<file path="config.mk">
export PLATFORM = asap7
export DESIGN_NAME = bcd_scan_counter
export DESIGN_NICKNAME = d
export VERILOG_FILES = /design/src/rtl/bcd_scan_counter.sv
export SDC_FILE = /design/constraint.sdc
export NUM_CORES = 1
export LEC_CHECK = 0
export ABC_AREA = 1
export CAP_MARGIN = 0
export CORE_MARGIN = 1
export CORE_UTILIZATION = 55
export CORNER = WC
export CTS_BUF_LIST = BUFx4_ASAP7_75t_R BUFx8_ASAP7_75t_R
export CTS_CLUSTER_SIZE = 25
export DETAILED_ROUTE_END_ITERATION = 7
export DONT_BUFFER_PORTS = 1
export MAX_ROUTING_LAYER = M5
export PLACE_DENSITY = 0.73
export SLEW_MARGIN = 5
export SYNTH_ARGS = -nofsm -noshare
export SYNTH_HDL_FRONTEND = slang
export SYNTH_SLANG_ARGS = --single-unit
export TNS_END_PERCENT = 50
</file>
<file path="constraint.sdc">
# times in ps, capacitances in fF
create_clock -name iClk -period 795 [get_ports iClk]
set_input_delay 39.75 -clock iClk [delete_from_list [all_inputs] [get_ports iClk]]
set_output_delay 39.75 -clock iClk [all_outputs]
set_load 1 [all_outputs]
</file>
<file path="src/rtl/bcd_scan_counter.sv">
// rtl/bcd_scan_counter.sv - N-digit BCD up/down counter with prescaler and scanned 7-seg driver
// Count, prescaler and scan paths share iClk; oAn/oSeg lag the scan index by one cycle.
module bcd_scan_counter #(
  parameter int DIGITS         = 4,
  parameter int TICK_DIV       = 50000000,
  parameter int SCAN_DIV       = 50000,
  parameter bit SEG_ACTIVE_LOW = 1'b1
) (
  input  logic                  iClk,
  input  logic                  iRst,
  input  logic                  iEn,
  input  logic                  iUp,
  input  logic                  iClr,
  input  logic                  iLoad,
  input  logic [4*DIGITS-1:0]   iLoadVal,
  output logic [4*DIGITS-1:0]   oCount,
  output logic                  oTick,
  output logic                  oCarry,
  output logic [6:0]            oSeg,
  output logic [DIGITS-1:0]     oAn
);

  localparam int PW = (TICK_DIV > 1) ? $clog2(TICK_DIV) : 1;
  localparam int SW = (SCAN_DIV > 1) ? $clog2(SCAN_DIV) : 1;
  localparam int IW = (DIGITS > 1) ? $clog2(DIGITS) : 1;
  localparam logic [PW-1:0] PRESC_LAST = PW'(TICK_DIV - 1);
  localparam logic [SW-1:0] SDIV_LAST  = SW'(SCAN_DIV - 1);
  localparam logic [IW-1:0] IDX_LAST   = IW'(DIGITS - 1);
  localparam logic [DIGITS-1:0] AN_OFF = {DIGITS{SEG_ACTIVE_LOW}};
  localparam logic [6:0] SEG_OFF       = {7{SEG_ACTIVE_LOW}};

  logic [4*DIGITS-1:0] r_count;
  logic [PW-1:0]       r_presc;
  logic                r_tick;
  logic                r_carry;
  logic [SW-1:0]       r_sdiv;
  logic [IW-1:0]       r_idx;
  logic [DIGITS-1:0]   r_an;
  logic [6:0]          r_seg;

  logic                w_tick;
  logic [4*DIGITS-1:0] w_next;
  logic [4*DIGITS-1:0] w_load_sat;
  logic                w_chain;
  logic                w_wrap;
  logic [3:0]          w_d;
  logic [3:0]          w_digit;
  logic [DIGITS-1:0]   w_an_hot;

  function automatic logic [6:0] seg_decode(input logic [3:0] d);
    case (d)
      4'd0: seg_decode = 7'h3F;
      4'd1: seg_decode = 7'h06;
      4'd2: seg_decode = 7'h5B;
      4'd3: seg_decode = 7'h4F;
      4'd4: seg_decode = 7'h66;
      4'd5: seg_decode = 7'h6D;
      4'd6: seg_decode = 7'h7D;
      4'd7: seg_decode = 7'h07;
      4'd8: seg_decode = 7'h7F;
      4'd9: seg_decode = 7'h6F;
      default: seg_decode = 7'h00;
    endcase
  endfunction

  assign w_tick = iEn && (r_presc == PRESC_LAST);

  // Whole-word step in one cycle: the chain bit marks digits that roll over.
  always_comb begin
    w_next  = r_count;
    w_chain = 1'b1;
    w_d     = 4'd0;
    for (int k = 0; k < DIGITS; k++) begin
      w_d = r_count[4*k +: 4];
      if (w_chain) begin
        if (iUp) begin
          if (w_d == 4'd9) w_d = 4'd0;
          else begin
            w_d     = w_d + 4'd1;
            w_chain = 1'b0;
          end
        end else begin
          if (w_d == 4'd0) w_d = 4'd9;
          else begin
            w_d     = w_d - 4'd1;
            w_chain = 1'b0;
          end
        end
      end
      w_next[4*k +: 4] = w_d;
    end
    w_wrap = w_chain;
  end

  always_comb begin
    w_load_sat = '0;
    for (int k = 0; k < DIGITS; k++) begin
      w_load_sat[4*k +: 4] = (iLoadVal[4*k +: 4] > 4'd9) ? 4'd9 : iLoadVal[4*k +: 4];
    end
  end

  always_comb begin
    w_digit  = 4'd0;
    w_an_hot = '0;
    for (int k = 0; k < DIGITS; k++) begin
      if (r_idx == IW'(k)) begin
        w_digit     = r_count[4*k +: 4];
        w_an_hot[k] = 1'b1;
      end
    end
  end

  always_ff @(posedge iClk) begin
    if (iRst) begin
      r_count <= '0;
      r_presc <= '0;
      r_tick  <= 1'b0;
      r_carry <= 1'b0;
    end else if (iClr) begin
      r_count <= '0;
      r_presc <= '0;
      r_tick  <= 1'b0;
      r_carry <= 1'b0;
    end else begin
      if (iEn) r_presc <= w_tick ? '0 : r_presc + PW'(1);
      if (iLoad) begin
        r_count <= w_load_sat;
        r_tick  <= 1'b0;
        r_carry <= 1'b0;
      end else if (w_tick) begin
        r_count <= w_next;
        r_tick  <= 1'b1;
        r_carry <= w_wrap;
      end else begin
        r_tick  <= 1'b0;
        r_carry <= 1'b0;
      end
    end
  end

  // Scan timing runs free of iEn/iClr so the display never stalls.
  always_ff @(posedge iClk) begin
    if (iRst) begin
      r_sdiv <= '0;
      r_idx  <= '0;
      r_an   <= AN_OFF;
      r_seg  <= SEG_OFF;
    end else begin
      r_an  <= SEG_ACTIVE_LOW ? ~w_an_hot : w_an_hot;
      r_seg <= SEG_ACTIVE_LOW ? ~seg_decode(w_digit) : seg_decode(w_digit);
      if (r_sdiv == SDIV_LAST) begin
        r_sdiv <= '0;
        r_idx  <= (r_idx == IDX_LAST) ? '0 : r_idx + IW'(1);
      end else begin
        r_sdiv <= r_sdiv + SW'(1);
      end
    end
  end

  assign oCount = r_count;
  assign oTick  = r_tick;
  assign oCarry = r_carry;
  assign oSeg   = r_seg;
  assign oAn    = r_an;

endmodule

</file>
# Word-level counts from Yosys, hierarchy flattened
# Memories as Yosys holds them, arrays and structs flattened.
# Cells that the tools add are included.
[op_classes]
eq_ne = 9
n_reduce_logical = 17
bitwise = 4
addsub = 11
magnitude_cmp = 4
n_mux = 47
[op_table]
columns = ["op", "count"]
rows = [
  ["$mux W4", 23],
  ["$mux W16", 2],
  ["$add A26 B1 Y26 const B", 1],
  ["$eq A26 B26 Y1 const B", 1],
  ["$mux W26", 1],
  ["$mux W1", 19],
  ["$add A16 B1 Y16 const B", 1],
  ["$add A4 B1 Y4 const B", 4],
  ["$eq A16 B16 Y1 const B", 1],
  ["$eq A4 B4 Y1 const B", 4],
  ["$gt A4 B4 Y1 const B", 4],
  ["$logic_not A4 Y1", 4],
  ["$sub A4 B1 Y4 const B", 4],
  ["$reduce_bool A2 Y1", 4],
  ["$mux W7", 1],
  ["$not A7 Y7", 1],
  ["$reduce_and A2 Y1", 3],
  ["$reduce_or A5 Y1", 1],
  ["$eq A2 B2 Y1 const B", 2],
  ["$not A4 Y4", 1],
  ["$reduce_or A2 Y1", 2],
  ["$reduce_or A3 Y1", 1],
  ["$add A2 B1 Y2 const B", 1],
  ["$eq A2 B1 Y1 const B", 1],
  ["4 further kinds", 5],
]
[word_totals]
reg_bits = 73
mem_bits_ro = 112
input_bits = 22
elab_cells = 104
output_inout_bits = 29
mem_count = 1
[memory_table]
columns = ["name", "words", "width", "rd", "rd_clocked_by_memory_dff", "write_ports", "line_no", "rtl"]
rows = [
  ["(no name shown)", 16, 7, 1, 0, 0, "51", "case (d)"],
]

# Depth between registers and ports, before layout
# Gate-level depths: netlist of the first run.
[logic_depth]
ltp_word = 8
mapped_depth = 10
mapped_depth_nobuf = 10

# Worst setup path before layout of the first run
# No wires, ideal clock.
[synth_path]
kind = "flip-flop to flip-flop"
startpoint = "register r_idx[0]"
endpoint = "register r_seg[6], in the netlist oSeg[6]"
path_stages_with_launch = 10
path_buffers = 0
setup_ps = 29.9
t_required_ps = 765.1
setup_slack_ps = 394.2
arrival_ps = 370.9
period_less_slack_ps = 400.8
path_cell_list = "DFFHQNx1 > INVx3 > NOR2x1 > NAND2x1 > AO21x1 > OAI21x1 > OA21x2 > INVx1 > NAND2x1 > NAND2x1"
[synth_via]
elab_chain_len = 8
word_cells_on_any_way = 11
cone_classes = "eq/ne (3); mux (5); bitwise (1); reduce/logical (1); memory (1)"
[synth_lines]
columns = ["item", "line_no", "rtl"]
rows = [
  ["start: declaration", "37", "logic [IW-1:0] r_idx;"],
  ["start signal: assignment", "153", "r_idx <= (r_idx == IDX_LAST) ? '0 : r_idx + IW'(1);"],
  ["$logic_not A2 Y1", "106", "if (r_idx == IW'(k)) begin"],
  ["$mux W4 (3 in a row)", "106", ""],
  ["$mux W4 (*)", "106", ""],
  ["$mem_v2 Z16 W7 (*)", "n/a", ""],
  ["$mux W7 (*)", "143", "if (iRst) begin"],
  ["$not A7 Y7 (*)", "150", "r_seg <= SEG_ACTIVE_LOW ? ~seg_decode(w_digit) : seg_decode(w_digit);"],
  ["end signal: assignment", "150", ""],
  ["end: declaration", "39", "logic [6:0] r_seg;"],
]
# Every way passes the cells marked *; elsewhere a longest branch is shown, timed or not. The select of a mux whose other input is x is not followed.
# A chain may end at the register's enable or synchronous reset.

# Worst setup path in the final report of the first run
[layout_path]
startpoint = "register r_idx[1]"
endpoint = "register r_seg[0], in the netlist oSeg[0]"
# Same word-level chain as after synthesis.

==> metrics.md, run 1 <==
| Metric | Value |
|---|---|
| Status | complete, no violations |
| Worst r2r src | r_idx[1]$_SDFFE_PP0P_ |
| PD cells | 2230 nW/um^2 |
| Worst relative slew slack | 36.3% |
| Fillers | 692 |
| CP endpoint kind | flip-flop |
| Vias after detailed routing | 5000 |
| TritonCTS Buffers | 9 |
| WP data required | 890 ps |
| Worst Min Path Start | iUp |
| Post-synthesis cell type count | 39 |
| Total power | 0.172 mW |
| Post-CTS Resized | 0 |
| Core Area | 129 um^2 |
| Final WL | 1.32 mm |
| Yosys warns | 1 |
| WL M4 | 124 um |
| Pin count of the biggest net entering global routing | 28 |
| Initial Util | 55.9% |
| Row count | 42 |
| Static leakage | roughly 870 nW |
| Fin cells | 733 |
| Final worst path period need | 502 ps |
| Die Span X | 13.5 um |
| Die Y-Extent | 13.5 um |
| Post-synth ARST share | 0% |
| Sequential area share after synthesis | 29.5% |
| Dpl cells | 687 |
| Post-synthesis cell count | 619 |
| CTS Root Cell | BUFx4 |
| Slew of the pin with the lowest slew margin | 204 ps |
| Compound-cell area share of the yosys netlist | a little under a quarter |
| Crit path from | r_idx[1]$_SDFFE_PP0P_ |
| Routed Antenna Nets | 0 |
| Worst-path maximum fanout | 10 |
| Via-per-instance ratio | 6.82 |
| IO Port Bufs | 0 |
| Final setup viols | 0 |
| DRC viols | 0 |
| Slew Limit Fails | 0 |
| Largest family of logic cells by synthesized area | simple AND/OR/NAND/NOR gates |
| Final GP Congestion | 0.585 |
| Clk Latency, worst-skew pair | 95 ps |
| Crit path DAT | 597 ps |
| FMAX | 1990 MHz |
| Mapped Area | 72.3 um^2 |
| Setup crit start kind | flip-flop |
| WL/cell | 1.81 um |
| Clk_skew | 7.51 ps |
| Fraction of layout cells with a size suffix above 1 | around 23% |
| Routed M2 length | 458 um |
| Fin nets | 666 |
| Register area | 21.3 um^2 |
| Area of the multi-input gates | 44.5 um^2 |
| Max Buffers Root-to-Sink | 2 |
| Yosys reg bits | 73 |
| Synthesized Nets | 641 |
| Crit Path Category | reg2reg |
| Max capacitance violation total | 0 |
| ANT cells | 0 |
| TritonRoute pass-1 iters | 3 |
| First-pass GRT wire length | 2.18 mm |
| CTS tree | built |
| Detailed placer's ending HPWL | between 1 and 1.5 mm |
| Avg Inst Size Synth | 0.117 um^2 |
| Synth area leader | DFFHQNx1 |
| CTS clk-pin slew, worst paths | 38 ps |
| Post-synthesis adder-cell area fraction | 0% |
| Clk sinks | 73 |
| Largest cells by area after synthesis | DFFHQNx1 29%, NAND2x1 9.0%, AOI21x1 7.3% |
| P&R area growth vs syn | 6.88% |
| Setup TNS | 0 ps |
| Top cell type's share of synthesized area | between 20% and 30% |
| Full die area | 181 um^2 |
| CTS H-Tree Depth | 3 |
| Maximum vdd drop | roughly 0.77 mV |
| Total grt overflow | 0 |
| Main synth FF type | DFFHQNx1 |
| XOR/XNOR Fraction of Synth Area | 2.22% |
| Vias in the first global route | 4838 |
| Hold Crit Class | in2reg |
| Iter 0 DRT Violations | 75 |
| I/O pin cnt | 51 |
| Post-synthesis simple-gate area fraction | around 36% |
| RSZ-0062 raised after global routing | no |
| Tcrit/Tclk final | 63.2% |
| Final hold viol count | 0 |
| Total Routing Usage GR | 12.1% |
| M3 wire len | a little over 700 um |
## layout by cell type (no fill, tap or decap), types with 9 or more instances in the layout
cell type,instances
INVx1,84
NAND2x1,74
DFFHQNx1,73
NOR2x1,60
AND3x1,48
AOI21x1,45
OAI21x1,39
AO21x1,35
BUFx2,31
AND2x2,27
OA21x2,21
NAND3x1,15
INVx2,13
AND4x1,10
BUFx4,10
XOR2x2,9
## state kept, by name, summed over array words and instances, names as in the netlist
register / flops
r_presc: 26
oCount: 16
r_sdiv: 16
oSeg: 7
oAn: 4
r_idx: 2
oCarry: 1
oTick: 1
## layout make-up
type	count	share of cell area, %
clock buffers	11	1.55
multi-input cells	426	57.6
well taps	84	3.17
repair buffers	31	2.93
flip-flops and latches	73	27.6
inverters	103	6.38
clock inverters	5	0.868
## final timing paths
path	cells past startpoint	slack [ps]	endpoint
min reg2reg	1	82	r_presc[22]$_SDFFE_PP0P_
min	4	6	oCount[5]$_SDFFE_PP0P_
max	10	293	oSeg[0]$_SDFF_PP1_
max reg2reg	10	293	oSeg[0]$_SDFF_PP1_
## per-layer routing
| layer | track usage, % | vias up | share of wire, % |
|---|---|---|---|
| M5 | 3.02 | 0 | 2.7 |
| M6 | - | 0 | 0 |
| M2 | 17.8 | 2682 | 35 |
| M4 | 3.26 | 42 | 9.4 |
| M1 | - | 2054 | - |
| M3 | 20.8 | 222 | 53 |
| M7 | - | - | 0 |
## cells in the mapped netlist (8+ instances only)
library cell / instances
AND2x2: 27
AND3x1: 48
AND4x1: 10
AO21x1: 35
AOI21x1: 45
BUFx2: 10
DFFHQNx1: 73
INVx1: 84
INVx2: 13
NAND2x1: 74
NAND3x1: 15
NOR2x1: 60
NOR2x2: 8
NOR3x1: 8
OA21x2: 21
OAI21x1: 39
XOR2x2: 9
## power breakdown
| part | total (mW) | switching (mW) | internal [mW] |
|---|---|---|---|
| sequential | 0.0889 | 0.00169 | 0.0870 |
| combinational | 0.0269 | 0.0155 | 0.0108 |
| clock | 0.0562 | 0.0323 | 0.0238 |
## metrics by stage
stage               hold slack (ps)  util [%]  setup WS (ps)  instance area, um^2
global placement               45.2      56.6            326                 73.2
finish                         6.25      59.8            293                 77.2
CTS                          0.0823      59.6            291                 77.0
floorplan                      44.8         -            394                 72.3
global route                   1.69      59.8            269                 77.2
detailed placement             46.6      56.6            318                 73.2
## kinds of logic (layout without fill, tap and decap cells)
group | after synthesis | after routing
AND/OR/NAND/NOR | 264 | 264
flip-flops | 73 | 73
AO/OA/AOI/OAI | 152 | 152
buffers and inverters | 120 | 150
XOR/XNOR | 10 | 10
## worst max-delay path, stage by stage, from the launching register on
cell and delay, ps:
DFFHQNx1 151, NOR2x1 79, NAND2x1 30, AO21x1 35, OAI21x1 35, NAND2x1 40, NAND2x1 33, AOI21x1 22
BUFx2 31, OAI21x1 14, BUFx2 31
## timing repair
item | 4_1_cts | 5_1_grt
endpoints found under the hold margin | 46 | 2
setup buffers | 0 | 0
hold buffers | 27 | 3
(Power assumes the default switching activity.)
==> inputs of run 2 (changes only) <==
--- a/config.mk
+++ b/config.mk
@@ -5,7 +5,7 @@
 export SDC_FILE = /design/constraint.sdc
 export NUM_CORES = 1
 export LEC_CHECK = 0
-export ABC_AREA = 1
+export ABC_AREA = 0
 export CAP_MARGIN = 0
 export CORE_MARGIN = 1
 export CORE_UTILIZATION = 55
==> constraint.sdc (replaced) <==
# times in ps, capacitances in fF
create_clock -name iClk -period 490 [get_ports iClk]
set_input_delay 24.5 -clock iClk [delete_from_list [all_inputs] [get_ports iClk]]
set_output_delay 24.5 -clock iClk [all_outputs]
set_load 1 [all_outputs]
==> run 2 against run 1 <==
Compared with the run above:
- combinational power up 51%
- largest power group unchanged
- die area down 8.7%
- largest cell class unchanged
- synthesized cell count down 12%
- via count down 2.4%
- clock power up 56%
- first-iteration DRC count up 40%
- cell area down 7.2%
- worst hold slack worse by 0.36 ps
==> metrics.md, run 2 <==
| Metric | Value |
|---|---|
| Status | complete, no violations |
| Full die area | 166 um^2 (-8.7%) |
| Tcrit/Tclk final | 98.7% (+36 points) |
| WL M4 | 135 um (+8.9%) |
| Final GP Congestion | 0.603 (+3.1%) |
| Vias after detailed routing | 4878 (-2.4%) |
| Worst-path maximum fanout | 4 (-6) |
| RSZ-0062 raised after global routing | yes |
| Worst relative slew slack | 37.4% (+1.1 points) |
| PD cells | 3800 nW/um^2 (+71%) |
| Fin nets | 611 (-8.3%) |
| Post-synthesis adder-cell area fraction | 0% (unchanged) |
| Post-synth ARST share | 0% (unchanged) |
| Core Util, Final | 63.0% (+3.2 points) |
| Final WL | 1.27 mm (-4.3%) |
| CTS clk-pin slew, worst paths | 37 ps (about the same) |
| Worst r2r src | r_presc[5]$_SDFFE_PP0P_ |
| Register area | 21.3 um^2 (unchanged) |
| Main synth FF type | DFFHQNx1 |
| P&R area growth vs syn | 10.4% |
| Setup ws final | 6.43 ps (-286 ps) |
| Avg Inst Size Synth | 0.120 um^2 (+2.4%) |
| Top cell type's share of synthesized area | 32.8% (+3.3 points) |
| Placed Instance Area | 67.4 um^2 (-7.9%) |
| Max Buffers Root-to-Sink | 2 (unchanged) |
| M3 GRT Util | 18.1% (-2.7 points) |
| Commonest non-fill, non-tap cells in the layout | 73 x BUFx2, 73 x DFFHQNx1, 48 x INVx1, 43 x OR3x1, 43 x NAND2x1 |
| Most frequent cells after synthesis | 73 x DFFHQNx1, 48 x INVx1, 43 x NAND2x1, 43 x OR3x1, 42 x AO21x1 |
| Post-synthesis simple-gate area fraction | 34.2% (-2.0 points) |
| M2 usage in global routing | 22.3% (+4.5 points) |
| Crit path from | r_presc[5]$_SDFFE_PP0P_ |
| Total power | 0.272 mW (+58%) |
| Area of the multi-input gates | 38.8 um^2 (-13%) |
| Crit path DAT | 558 ps (-39 ps) |
| FMAX | 2070 MHz (+3.8%) |
| Die Y-Extent | 12.9 um (-4.4%) |
| Core Area | 114 um^2 (-12%) |
| Global routing usage on M4 | 2.95% (-0.31 points) |
| Worst Min Path Start | iLoadVal[14] |
| Hold WS | 5.89 ps (-0.362 ps) |
| Fin area | 71.7 um^2 (-7.2%) |
| Setup TNS | 0 ps (unchanged) |
| Dpl cells | 622 (-9.5%) |
| Via-per-instance ratio | 7.26 (+6.4%) |
| TritonCTS Buffers | 9 (unchanged) |
| CTS tree | built |
| Post-synthesis cell type count | 28 (-28%) |
| Fraction of layout cells with a size suffix above 1 | 33.5% (+11 points) |
| Total grt overflow | 0 (unchanged) |
| Synth area leader | DFFHQNx1 |
| CTS H-Tree Depth | 3 (unchanged) |
| Row count | 39 (-7.1%) |
| WL/cell | 1.89 um (+4.4%) |
| Fin cells | 672 (-8.3%) |
| First-pass GRT wire length | 2.05 mm (-6.1%) |
| Largest cells by area after synthesis | DFFHQNx1 33%, NAND2x1 5.8%, OR3x1 5.8% |
| Slew of the pin with the lowest slew margin | 200 ps (-3.54 ps) |
| Post-synthesis cell count | 543 (-12%) |
| Setup crit start kind | flip-flop |
| CTS Root Cell | BUFx4 |
| Most flops, register | r_presc |
| Static leakage | 892 nW (+2.3%) |
| Fillers | 632 (-8.7%) |
| Clk_skew | 7.03 ps (-0.473 ps) |
| Yosys warns | 1 (unchanged) |
| Largest family of logic cells by synthesized area | simple AND/OR/NAND/NOR gates |
| Mapped Area | 64.9 um^2 (-10%) |
| Hold Crit Class | in2reg |
| Yosys reg bits | 73 (unchanged) |
| XOR/XNOR Fraction of Synth Area | 5.43% (+3.2 points) |
| Routed M2 length | 498 um (+8.7%) |
| Initial Util | 57.1% (+1.2 points) |
| Synthesized Nets | 565 (-12%) |
| Maximum vdd drop | 2.88 mV (+270%) |
| Detailed placer's ending HPWL | 919 um (-11%) |
| Final hold viol count | 0 (unchanged) |
| Final worst path period need | 484 ps (-18.6 ps) |
| Busiest grt layer | M2 |
| I/O pin cnt | 51 (unchanged) |
| Compound-cell area share of the yosys netlist | 19.8% (-3.2 points) |
| Final setup viols | 0 (unchanged) |
| CP endpoint kind | flip-flop |
| M3 wire len | 588 um (-16%) |
| Iter 0 DRT Violations | 105 (+40%) |
| Most instantiated library cell after synthesis | DFFHQNx1 |
| Dpl ws | 8.68 ps (-309 ps) |
| ANT cells | 0 (unchanged) |
| R2R cell count | 6 (-4) |
| Vias in the first global route | 4537 (-6.2%) |
| Clk sinks | 73 (unchanged) |
| Max capacitance violation total | 0 (unchanged) |
| Slew Limit Fails | 0 (unchanged) |
| Sequential area share after synthesis | 32.8% (+3.3 points) |
| Crit Path Category | reg2reg |
| DRC viols | 0 (unchanged) |
| WP data required | 565 ps (-325 ps) |
| Pin count of the biggest net entering global routing | 25 (-11%) |
| Max reg flops | 26 (unchanged) |
| Hold Path Depth | 3 (-1) |
| Total Routing Usage GR | 12.3% (+0.19 points) |
| Routed Antenna Nets | 0 (unchanged) |
| IO Port Bufs | 0 (unchanged) |
| Die Span X | 12.9 um (-4.4%) |
| TritonRoute pass-1 iters | 4 (+1) |
| Clk Latency, worst-skew pair | 94 ps (about the same) |
==> run 2: cell types whose count changed in the layout (fill, tap and decap cells not counted), moves of 15 or more <==
cell | before | now
OA211x2 | 3 | 20
BUFx2 | 31 | 73
NOR2x1 | 60 | 24
NAND2x1 | 74 | 43
NAND3x1 | 15 | 0
OAI21x1 | 39 | 16
OR2x2 | 2 | 22
OR4x1 | 0 | 18
AOI21x1 | 45 | 7
INVx1 | 84 | 48
OR3x1 | 3 | 43
==> run 2: critical path, stage by stage, from the launching register on <==
cell and delay [ps]:
DFFHQNx1 92, OR3x1 50, OR4x1 73, OR5x1 91, OR4x1 75, XOR2x2 55, AND2x2 28
==> run 2: power by group <==
group | internal, mW | total, mW | switching [mW]
Combinational | 0.0200 | 0.0407 | 0.0201
Sequential | 0.141 | 0.144 | 0.00238
Clock | 0.0360 | 0.0878 | 0.0518
==> run 2: area by class of cell <==
class,instances,area share [%]
clock buffer,10,1.53
sequential,73,29.7
inverter,48,2.93
tap,78,3.17
multi-input combinational,382,54.2
timing repair buffer,75,7.79
clock inverter,6,0.712
==> run 2: final timing paths <==
kind	slack [ps]	end
min	6	oCount[14]$_SDFFE_PP0P_
min reg2reg	103	r_sdiv[4]$_SDFF_PP0_
max	6	r_presc[24]$_SDFFE_PP0P_
max reg2reg	6	r_presc[24]$_SDFFE_PP0P_
==> run 2: cell families (layout without fill, tap and decap cells) <==
| family | after synthesis | in the layout |
|---|---|---|
| AOI/OAI and AO/OA | 119 | 119 |
| DFF | 73 | 73 |
| and+or+nand+nor | 241 | 241 |
| buffers and inverters | 88 | 139 |
| xor gates and xnor gates | 22 | 22 |
==> run 2: repair_timing <==
action	4_1_cts	5_1_grt
setup buffers	0	2
gates resized for setup	0	2
setup endpoints to repair	0	6
hold endpoints to repair	48	1
hold buffers	31	1
==> run 2: metal layers <==
| layer | up-vias | share of wire [%] |
|---|---|---|
| M3 | 282 | 46 |
| M7 | - | 0 |
| M4 | 39 | 11 |
| M5 | 0 | 3.6 |
| M6 | 0 | 0 |
| M1 | 1992 | - |
| M2 | 2565 | 39 |
==> inputs of run 3 (changes only) <==
--- a/config.mk
+++ b/config.mk
@@ -15,7 +15,7 @@
 export DETAILED_ROUTE_END_ITERATION = 7
 export DONT_BUFFER_PORTS = 1
 export MAX_ROUTING_LAYER = M5
-export PLACE_DENSITY = 0.73
+export PLACE_DENSITY = 0.76
 export SLEW_MARGIN = 5
 export SYNTH_ARGS = -nofsm -noshare
 export SYNTH_HDL_FRONTEND = slang
==> constraint.sdc (replaced) <==
# times in ps, capacitances in fF
create_clock -name iClk -period 429 [get_ports iClk]
set_input_delay 21.45 -clock iClk [delete_from_list [all_inputs] [get_ports iClk]]
set_output_delay 21.45 -clock iClk [all_outputs]
set_load 1 [all_outputs]
==> run 3 against run 2 <==
Compared with the run above:
- the run now ends with negative setup slack unresolved
- critical path type unchanged
- clock power rose by 17%
- register-to-register slack lost 48 ps
- clock skew about the same
- cell count is 10% higher
- sequential share of layout area decreased by 2.1 points
- core utilization is 4.9 points higher
- non-clock buffer count rose by 70
- critical path depth is the same
- die area is the same
==> metrics.md, run 3 (same netlist as run 2, synthesis figures left out) <==
| Metric | Value |
|---|---|
| Initial Util | 57.1% (unchanged) |
| Critical-path cell list | OR2x2 > OR4x1 > OR5x1 > OR4x1 > XOR2x2 > AND2x2 |
| Fin area | 77.2 um^2 (+7.8%) |
| Crit Path Category | reg2reg |
| Clk sinks | 73 (unchanged) |
| Failing checks | negative setup slack |
| Final WL | 1.35 mm (+6.3%) |
| WL/cell | 1.82 um (-3.7%) |
| Core Util, Final | 67.9% (+4.9 points) |
| Max Buffers Root-to-Sink | 2 (unchanged) |
| Fin nets | 681 (+11%) |
| Buffers & Inverters on Critical Path | 0 (unchanged) |
| Routed Antenna Nets | 0 (unchanged) |
| Die Span X | 12.9 um (unchanged) |
| TritonCTS Buffers | 9 (unchanged) |
| Most common cell after layout, fill and taps aside | BUFx2 |
| Critical Path Most Common Cell | OR4x1 |
| DRC viols | 0 (unchanged) |
| CP endpoint kind | flip-flop |
| Via-per-instance ratio | 7.09 (-2.3%) |
| Die Y-Extent | 12.9 um (unchanged) |
| Slew of the pin with the lowest slew margin | 163 ps (-36.8 ps) |
| PD cells | 4110 nW/um^2 (+8.2%) |
| Detailed placer's ending HPWL | 950 um (+3.4%) |
| Pin count of the biggest net entering global routing | 23 (-8.0%) |
| Setup ws final | -41.1 ps (-47.5 ps) |
| ANT cells | 0 (unchanged) |
| TritonRoute pass-1 iters | 4 (unchanged) |
| RSZ-0062 raised after global routing | yes |
| CTS H-Tree Depth | 3 (unchanged) |
| FMAX | 2130 MHz (+2.9%) |
| Fraction of layout cells with a size suffix above 1 | 41.3% (+7.8 points) |
| Row count | 39 (unchanged) |
| P&R area growth vs syn | 18.9% |
| Final hold viol count | 0 (unchanged) |
| Vias in the first global route | 4969 (+9.5%) |
| Slew Limit Fails | 0 (unchanged) |
| Clk Latency, worst-skew pair | 94 ps (about the same) |
| CTS Root Cell | BUFx4 |
| Final setup viols | 30 (+30) |
| Total Routing Usage GR | 13.1% (+0.84 points) |
| Full die area | 166 um^2 (unchanged) |
| WP data required | 504 ps (-61 ps) |
| Maximum vdd drop | 2.88 mV (+0.11%) |
| Critical path's slowest cell | DFFHQNx1 |
| Worst path max stage delay | 91 ps (about the same) |
| Placed Instance Area | 70.7 um^2 (+4.9%) |
| First-pass GRT wire length | 2.19 mm (+7.0%) |
| Final GP Congestion | 0.676 (+12%) |
| CTS clk-pin slew, worst paths | 34 ps (-3 ps) |
| Iter 0 DRT Violations | 144 (+37%) |
| Tcrit/Tclk final | 110% (+11 points) |
| Core Area | 114 um^2 (unchanged) |
| IO Port Bufs | 0 (unchanged) |
| Vias after detailed routing | 5263 (+7.9%) |
| Max capacitance violation total | 0 (unchanged) |
| Most flops, register | r_presc |
| Static leakage | 1010 nW (+14%) |
| Max reg flops | 26 (unchanged) |
| I/O pin cnt | 51 (unchanged) |
| Fillers | 589 (-6.8%) |
| Worst-path maximum fanout | 4 (unchanged) |
| Commonest non-fill, non-tap cells in the layout | 133 x BUFx2, 73 x DFFHQNx1, 48 x INVx1, 43 x OR3x1, 43 x NAND2x1 |
| Crit path DAT | 545 ps (-13 ps) |
| Clk_skew | 7.01 ps (-0.0281 ps) |
| CP top delay family | simple AND/OR/NAND/NOR gates |
| R2R Setup Slk | -41 ps (-48 ps) |
| Status | complete, but fails checks |
| Setup crit start kind | flip-flop |
| Final worst path period need | 470 ps (-13.5 ps) |
| Hold Crit Class | in2reg |
| CTS tree | built |
| Worst relative slew slack | 48.9% (+11 points) |
| Total grt overflow | 0 (unchanged) |
==> run 3: cell count changes in the layout (fill, tap and decap cells not counted), moves of 2 or more <==
cell and change:
BUFx2 +60, BUFx3 +10, BUFx4 +4, INVx4 -2, NOR2x1 -4, NOR2x2 +4
==> run 3: repair_timing <==
action / 4_1_cts / 5_1_grt
setup buffers: 5 / 1
gates resized for setup: 8 / 11
endpoints found under the setup margin: 31 / 43
hold buffers: 48 / 4
endpoints found under the hold margin: 48 / 4
pin swaps: 20 / 9
==> run 3: worst min-delay path: cells and delay by family <==
family                 cells  cell delay (ps)
buffers and inverters      2               56
AND/OR/NAND/NOR            1               26
AO/OA/AOI/OAI              1               16
==> run 3: through the flow <==
| step | cells | power (mW) | hold slack [ps] | setup slack [ps] | setup TNS [ps] |
|---|---|---|---|---|---|
| after floorplan | 543 | 0.210 | 34.9 | -76.3 | -762 |
| after CTS | 737 | 0.318 | 0.0937 | -39.9 | -565 |
| after global routing | 742 | 0.327 | 0.834 | -46.3 | -892 |
| final | 742 | 0.318 | 3.64 | -41.1 | -574 |
| after global placement | 668 | 0.213 | 31.5 | -39.5 | -513 |
| after detailed placement | 668 | 0.213 | 31.7 | -49.8 | -595 |
==> run 3: path summary, 6_finish.rpt <==
| kind | start | endpoint | depth (start not counted) |
|---|---|---|---|
| max | r_presc[1]$_SDFFE_PP0P_ | r_presc[24]$_SDFFE_PP0P_ | 6 |
| min reg2reg | r_sdiv[13]$_SDFF_PP0_ | r_sdiv[13]$_SDFF_PP0_ | 2 |
| min | iClr | oCount[3]$_SDFFE_PP0P_ | 4 |
| max reg2reg | r_presc[1]$_SDFFE_PP0P_ | r_presc[24]$_SDFFE_PP0P_ | 6 |
==> run 3: cell type report <==
cell class | instances | area (um^2) | share of cell area [%]
flip-flops and latches | 73 | 21.3 | 27.6
repair buffers | 145 | 10.9 | 14.1
inverters | 48 | 2.10 | 2.72
multi-input cells | 382 | 39.1 | 50.6
clock buffers | 14 | 1.50 | 1.94
well taps | 78 | 2.27 | 2.94
clock inverters | 2 | 0.160 | 0.208
==> run 3: routing by layer <==
layer / vias up / wire length, um / global-route usage [%]
M1: 2132 / - / -
M2: 2770 / 483 / 21.6
M3: 311 / 680 / 21.0
M4: 50 / 132 / 2.95
M5: 0 / 50 / 3.54
M6: 0 / 0 / -
M7: - / 0 / -
==> run 3: report_power, final <==
group          switching [mW]  leakage, nW  internal, mW
Clock                  0.0533         27.2        0.0501
Sequential            0.00200          194         0.162
Combinational          0.0246          791        0.0251
Total                  0.0799         1010         0.237
